===== src/rtl/host_instr_sender.sv =====
// Host-side instruction streamer: stages a program in a FIFO, then feeds it to the accelerator on start.
// Optional stall watchdog enabled by defining SENDER_TIMEOUT_EN (adds the timeout port).
module host_instr_sender #(
  parameter int DEPTH   = 16,
  parameter int INSTR_W = 64,
  parameter int CNT_W   = 8,
  parameter int TIMEOUT = 255
) (
  input  logic               clk,
  input  logic               reset,
  input  logic               load_valid,
  input  logic [INSTR_W-1:0] load_instr,
  output logic               load_ready,
  input  logic               start,
  output logic               busy,
  output logic               done,
  output logic [CNT_W-1:0]   sent_count,
  output logic [INSTR_W-1:0] accelerator_input,
  output logic               instr_valid,
  input  logic               buffer_full
`ifdef SENDER_TIMEOUT_EN
  ,
  output logic               timeout
`endif
);

  localparam int AW = $clog2(DEPTH);
  localparam logic [AW:0] FULL_CNT = (AW+1)'(DEPTH);
  localparam logic [AW:0] ONE_CNT  = (AW+1)'(1);

  localparam logic [1:0] IDLE = 2'd0;
  localparam logic [1:0] SEND = 2'd1;
  localparam logic [1:0] FIN  = 2'd2;

  if (DEPTH < 2 || (DEPTH & (DEPTH - 1)) != 0 || TIMEOUT < 1) begin : g_bad_param
    $error("host_instr_sender: DEPTH must be a power of two >= 2 and TIMEOUT >= 1");
  end

  logic [INSTR_W-1:0] r_mem [DEPTH];
  logic [AW-1:0]      r_wptr;
  logic [AW-1:0]      r_rptr;
  logic [AW:0]        r_count;
  logic [1:0]         r_state;
  logic               r_valid;
  logic [INSTR_W-1:0] r_instr;
  logic               r_done;
  logic [CNT_W-1:0]   r_sent;

  logic               w_load;
  logic               w_xfer;
  logic [AW:0]        w_cnt_next;
  logic [AW-1:0]      w_rptr_nxt;
  logic [INSTR_W-1:0] w_head;

`ifdef SENDER_TIMEOUT_EN
  localparam int SW = $clog2(TIMEOUT + 1);
  localparam logic [SW-1:0] STALL_LIM = SW'(TIMEOUT - 1);
  logic [SW-1:0] r_stall;
  logic          r_timeout;
  assign timeout = r_timeout;
`endif

  assign load_ready        = (r_state == IDLE) && (r_count != FULL_CNT);
  assign busy              = (r_state == SEND);
  assign done              = r_done;
  assign sent_count        = r_sent;
  assign accelerator_input = r_instr;
  assign instr_valid       = r_valid;

  assign w_load     = load_valid && load_ready;
  assign w_xfer     = r_valid && !buffer_full;
  assign w_cnt_next = r_count + {{AW{1'b0}}, w_load};
  assign w_rptr_nxt = r_rptr + 1'b1;
  // A load landing in the same cycle as start into an empty FIFO becomes the head directly.
  assign w_head     = (r_count == '0) ? load_instr : r_mem[r_rptr];

  always_ff @(posedge clk) begin
    if (w_load) r_mem[r_wptr] <= load_instr;
  end

  always_ff @(posedge clk or negedge reset) begin
    if (!reset) begin
      r_state <= IDLE;
      r_wptr  <= '0;
      r_rptr  <= '0;
      r_count <= '0;
      r_valid <= 1'b0;
      r_instr <= '0;
      r_done  <= 1'b0;
      r_sent  <= '0;
`ifdef SENDER_TIMEOUT_EN
      r_stall   <= '0;
      r_timeout <= 1'b0;
`endif
    end else begin
      r_done <= 1'b0;
      if (w_load) r_wptr <= r_wptr + 1'b1;
      case (r_state)
        IDLE: begin
          r_count <= w_cnt_next;
          if (start) begin
            r_sent <= '0;
`ifdef SENDER_TIMEOUT_EN
            r_stall   <= '0;
            r_timeout <= 1'b0;
`endif
            if (w_cnt_next != '0) begin
              r_state <= SEND;
              r_valid <= 1'b1;
              r_instr <= w_head;
            end else begin
              r_done <= 1'b1;
            end
          end
        end
        SEND: begin
          if (w_xfer) begin
            r_sent  <= r_sent + 1'b1;
            r_rptr  <= w_rptr_nxt;
            r_count <= r_count - ONE_CNT;
`ifdef SENDER_TIMEOUT_EN
            r_stall <= '0;
`endif
            if (r_count > ONE_CNT) begin
              r_instr <= r_mem[w_rptr_nxt];
            end else begin
              r_valid <= 1'b0;
              r_state <= FIN;
              r_done  <= 1'b1;
            end
          end
`ifdef SENDER_TIMEOUT_EN
          else if (buffer_full) begin
            // Give up on the stalled program: drop everything staged and finish normally.
            if (r_stall == STALL_LIM) begin
              r_timeout <= 1'b1;
              r_count   <= '0;
              r_rptr    <= r_wptr;
              r_valid   <= 1'b0;
              r_state   <= FIN;
              r_done    <= 1'b1;
            end else begin
              r_stall <= r_stall + 1'b1;
            end
          end
`endif
        end
        FIN:     r_state <= IDLE;
        default: r_state <= IDLE;
      endcase
    end
  end

endmodule


===== config.mk =====
export PLATFORM = ihp-sg13g2
export DESIGN_NAME = host_instr_sender
export DESIGN_NICKNAME = d
export VERILOG_FILES = /design/src/rtl/host_instr_sender.sv
export SDC_FILE = /design/constraint.sdc
export NUM_CORES = 2
export LEC_CHECK = 0
export BUFFER_PORTS_ARGS = -buffer_cell sg13g2_buf_2
export CORE_MARGIN = 20
export CORE_UTILIZATION = 45
export CTS_CLUSTER_SIZE = 7
export DETAILED_ROUTE_END_ITERATION = 8
export RECOVER_POWER = 25
export SLEW_MARGIN = 10
export SYNTH_ARGS = -nofsm -noshare
export SYNTH_HDL_FRONTEND = slang
export SYNTH_SLANG_ARGS = --single-unit

===== constraint.sdc =====
create_clock -name clk -period 2.8 [get_ports clk]
set_input_delay 0.14 -clock clk [delete_from_list [all_inputs] [get_ports clk]]
set_output_delay 0.14 -clock clk [all_outputs]
set_load 0.01 [all_outputs]

==> summary.json <==
{
  "drc": 0,
  "drive_above_1_share_pct": 6.89,
  "crit_arrival_ps": 2940,
  "core_um2": 243000,
  "drt_first_iter_violations": 1992,
  "routabilityCongestion": 0.488,
  "number_of_hold_slack_violations_in_the_final_timing_report": 0,
  "sequential_cell_area_fraction_in_the_yosys_report_pct": 49.5,
  "yosys.area.top_type_share_pct": 49.5,
  "placement_rows": 130,
  "wl_per_cell_um": 41.9,
  "final_nets": 6064,
  "rsz_0062_raised_after_global_routing": "no",
  "place.port_buffers": 144,
  "failed_checks": "fanout limit",
  "yosys.area.top_type": "sg13g2_dfrbpq_1",
  "via_count_of_the_first_global_routing_pass": 42100,
  "pwr_density_cell_nw_per_um2": 490,
  "critical_path.startpoint_type": "flip-flop",
  "htreeDepth": 5,
  "seq_power_share_pct": 42.4,
  "hold_path_startpoint": "load_instr[42]",
  "synth.ff_latch_count": 1113,
  "leakagePower_nw": 8020,
  "comb_power_share_pct": 32.0,
  "synthesis.area_per_instance_um2": 25.4,
  "grtUsagemetal4_pct": 0.0588,
  "tritoncts": "done",
  "timing.critical_path.slowest_stage_cell": "sg13g2_nor3_1",
  "dieWidth_um": 535,
  "clock_power_share_pct": 25.6,
  "worst_setup_hold_path_clk_slew_ps": 20,
  "grt_first_pass_wirelength_mm": 360,
  "clkLatencyLatePin_ps": 440,
  "syn_to_final_growth_pct": 16.5,
  "crit_start": "r_state[0]",
  "metal3WireLength_mm": 122,
  "routed_wl_mm": 251,
  "synth_cell_type_count": 38,
  "relSlewSlack_pct": 51.4,
  "cell_types_with_the_largest_area_share_after_synthesis": "sg13g2_dfrbpq_1, sg13g2_mux2_1, sg13g2_mux4_1",
  "finalSetupViolations": 0,
  "synth-warning-count": 1,
  "maximum_number_of_buffers_from_clock_root_to_sink": 4,
  "finalMaxSlewViolations": 0,
  "boundaryPins": 145,
  "cts_post_setup_buffers_inserted": 0,
  "grt_antenna_before_repair": 0,
  "cp_num_buf_inv": 4,
  "timing.max_cap.violations": 0,
  "wl_metal4_mm": 4.80,
  "worstPathMaxFanout": 8,
  "power_switching_mw": 15.7,
  "period_minus_slack_ps": 2640,
  "max-vdd-ir-drop_mv": 9.49,
  "cp_data_required_time_ps": 3100,
  "crit_family": "simple AND/OR/NAND/NOR gates",
  "first_pass_iters": 5,
  "grt-busiest-layer": "Metal2",
  "fmax_mhz": 379,
  "critPathMaxStageDelay_ps": 400,
  "die_area_um2": 286000,
  "fill_cells": 12600,
  "drtAntennaViolNets": 0,
  "number_of_buffers_created_by_cts": 208,
  "actual_slew_at_the_worst_max_slew_pin_ps": 1220,
  "timing.critical_path.cells": "buf_1 -> or2_1 -> a21oi_1 -> and2_1 -> nand3_1 -> nor3_1 -> buf_1 -> buf_2 -> buf_2 -> mux2_1",
  "power_switching_share_pct": 24.9,
  "final.period_utilization_pct": 94.3,
  "tapcell.inserted": 0,
  "hpwlAfterDp_mm": 188,
  "floorplan.initialDensity_pct": 45.4,
  "grtUsagemetal3_pct": 19.7,
  "timing.final.ws_setup_ps": 158,
  "detail_route.vias_per_cell": 6.66,
  "grt_start_max_net_pins": 17,
  "power.internal_mw": 47.3,
  "setup.worst_path.class": "reg -> reg",
  "via_count": 39900,
  "metal2_length_mm": 123,
  "synth.cell_area_um2": 110000,
  "numClockSinks": 1113,
  "dieHeight_um": 535,
  "grt_usage_pct": 11.1,
  "ys_dominant_reg_cell": "sg13g2_dfrbpq_1",
  "overflow": 0,
  "min-delay-path-class": "in -> reg",
  "syn_inst": 4336,
  "num_antenna_cells": 0,
  "totalPowerFinal_mw": 63.0,
  "clock_tree.root_cell": "sg13g2_buf_16",
  "outcome": "complete, but fails checks",
  "placement_stage_worst_setup_slack_ps": 143,
  "setup_tns_after_final_layout_ps": 0,
  "worst_clock_skew_ps": 24.3,
  "dp.cells": 5718,
  "cp-end-kind": "flip-flop",
  "post_layout_nonfiller_instances": 5994,
  "grt.metal2_usage_pct": 24.8,
  "critical_path.reg2reg.startpoint": "r_state[0]",
  "fanout_violations": 1
}
metrics by stage:
stage	hold WS, ps	area [um2]	utilization, %
2_1_floorplan	237	118000	-
3_3_place_gp	271	118000	48.6
3_5_place_dp	276	118000	48.6
4_1_cts	20.1	129000	53.0
5_1_grt	34.6	128000	52.9
6_report	141	128000	52.9
cell type report:
| cell class | count | area [um2] | share of cell area (%) |
|---|---|---|---|
| Sequential cell | 1113 | 54500 | 42.4 |
| Multi-Input combinational cell | 2659 | 48700 | 37.9 |
| Clock buffer | 209 | 9480 | 7.38 |
| Timing Repair Buffer | 953 | 8140 | 6.33 |
| Tie cell | 1024 | 7430 | 5.79 |
| Inverter | 36 | 198 | 0.154 |
power groups by stage:
| stage | Clock, mW | Combinational, mW | Sequential [mW] |
|---|---|---|---|
| 2_1_floorplan | 0 | 15.6 | 26.2 |
| 3_3_place_gp | 0 | 19.9 | 26.8 |
| 3_5_place_dp | 0 | 20.1 | 26.8 |
| 4_1_cts | 16.1 | 20.2 | 26.7 |
| 5_1_grt | 16.7 | 21.3 | 26.9 |
| 6_report | 16.1 | 20.2 | 26.7 |
kinds of logic after synthesis:
logic type             count (synthesis)  share of synthesized area (%)
AO/OA/AOI/OAI                        463                           4.38
AND/OR/NAND/NOR                      526                           4.13
XOR/XNOR                              14                          0.184
other                                  1                        0.00658
buffers and inverters                563                           6.32
flip-flops                          1113                           49.5
multiplexers                        1656                           35.5
final timing paths:
kind	end	cells past startpoint	slack [ps]
worst min-delay path	r_mem[9][42]	3	140
worst min register to register	accelerator_input[41]	2	280
max in group asynchronous	accelerator_input[7]	5	1330
min in group asynchronous	sent_count[3]	2	420
worst max-delay path	r_mem[3][32]	10	160
worst max register to register	r_mem[3][32]	10	160
worst register-to-register path, delay by kind of cell, from the launching register on:
kind                   cells  stage delay [ps]
buffers and inverters      4              910
flip-flops                 1              180
AND/OR/NAND/NOR            4             1090
multiplexers               1              200
AO/OA/AOI/OAI              1              140
Yosys cell counts (9+ instances only):
cell and number:
sg13g2_and2_1 42, sg13g2_nand3_1 104, sg13g2_nor2b_1 18, sg13g2_nand4_1 14
sg13g2_mux4_1 457, sg13g2_buf_2 140, sg13g2_nor2_1 88, sg13g2_a221oi_1 94
sg13g2_buf_4 97, sg13g2_or2_1 17, sg13g2_mux2_1 1199, sg13g2_buf_1 188
sg13g2_a21oi_1 142, sg13g2_inv_1 35, sg13g2_nor3_1 11, sg13g2_buf_8 87
sg13g2_xnor2_1 11, sg13g2_buf_16 15, sg13g2_a22oi_1 48, sg13g2_nand2_1 137
sg13g2_nor2_2 9, sg13g2_dfrbpq_1 1113, sg13g2_o21ai_1 171, sg13g2_nand2b_1 50
sg13g2_or3_1 9
placed cells by master, fill, tap and decap left out, types with 13 or more instances in the layout:
cell,synthesis,layout
sg13g2_buf_16,15,209
sg13g2_nor2b_1,18,18
sg13g2_o21ai_1,171,171
sg13g2_and2_1,42,42
sg13g2_buf_8,87,13
sg13g2_nand2b_1,50,50
sg13g2_nor3_1,11,15
sg13g2_mux2_1,1199,1199
sg13g2_nor2_1,88,94
sg13g2_dlygate4sd3_1,0,67
sg13g2_nand2_1,137,138
sg13g2_dfrbpq_1,1113,1113
sg13g2_buf_1,188,686
sg13g2_nand3_1,104,104
sg13g2_a221oi_1,94,94
sg13g2_a22oi_1,48,48
sg13g2_inv_1,35,35
sg13g2_nand4_1,14,14
sg13g2_tiehi,1,1024
sg13g2_mux4_1,457,457
sg13g2_a21oi_1,142,143
sg13g2_or2_1,17,17
sg13g2_buf_2,140,176
sequential cells by signal, indices dropped and copies added, names as in the netlist:
name and flops:
r_rptr 4, r_wptr 4, accelerator_input 64, r_state 2, done 1, instr_valid 1, r_mem 1024, r_count 5
sent_count 8
per-layer routing:
| metal | part of all wire [%] | up-vias |
|---|---|---|
| Metal2 | 49 | 19100 |
| Metal1 | - | 20000 |
| Metal4 | 1.9 | 26 |
| Metal5 | 0.31 | - |
| Metal3 | 49 | 782 |
what timing repair did:
item,CTS,global route
hold endpoints to repair,349,0
hold buffers,67,0
gates resized for setup,0,0
Power figures use the tool's default switching activity.
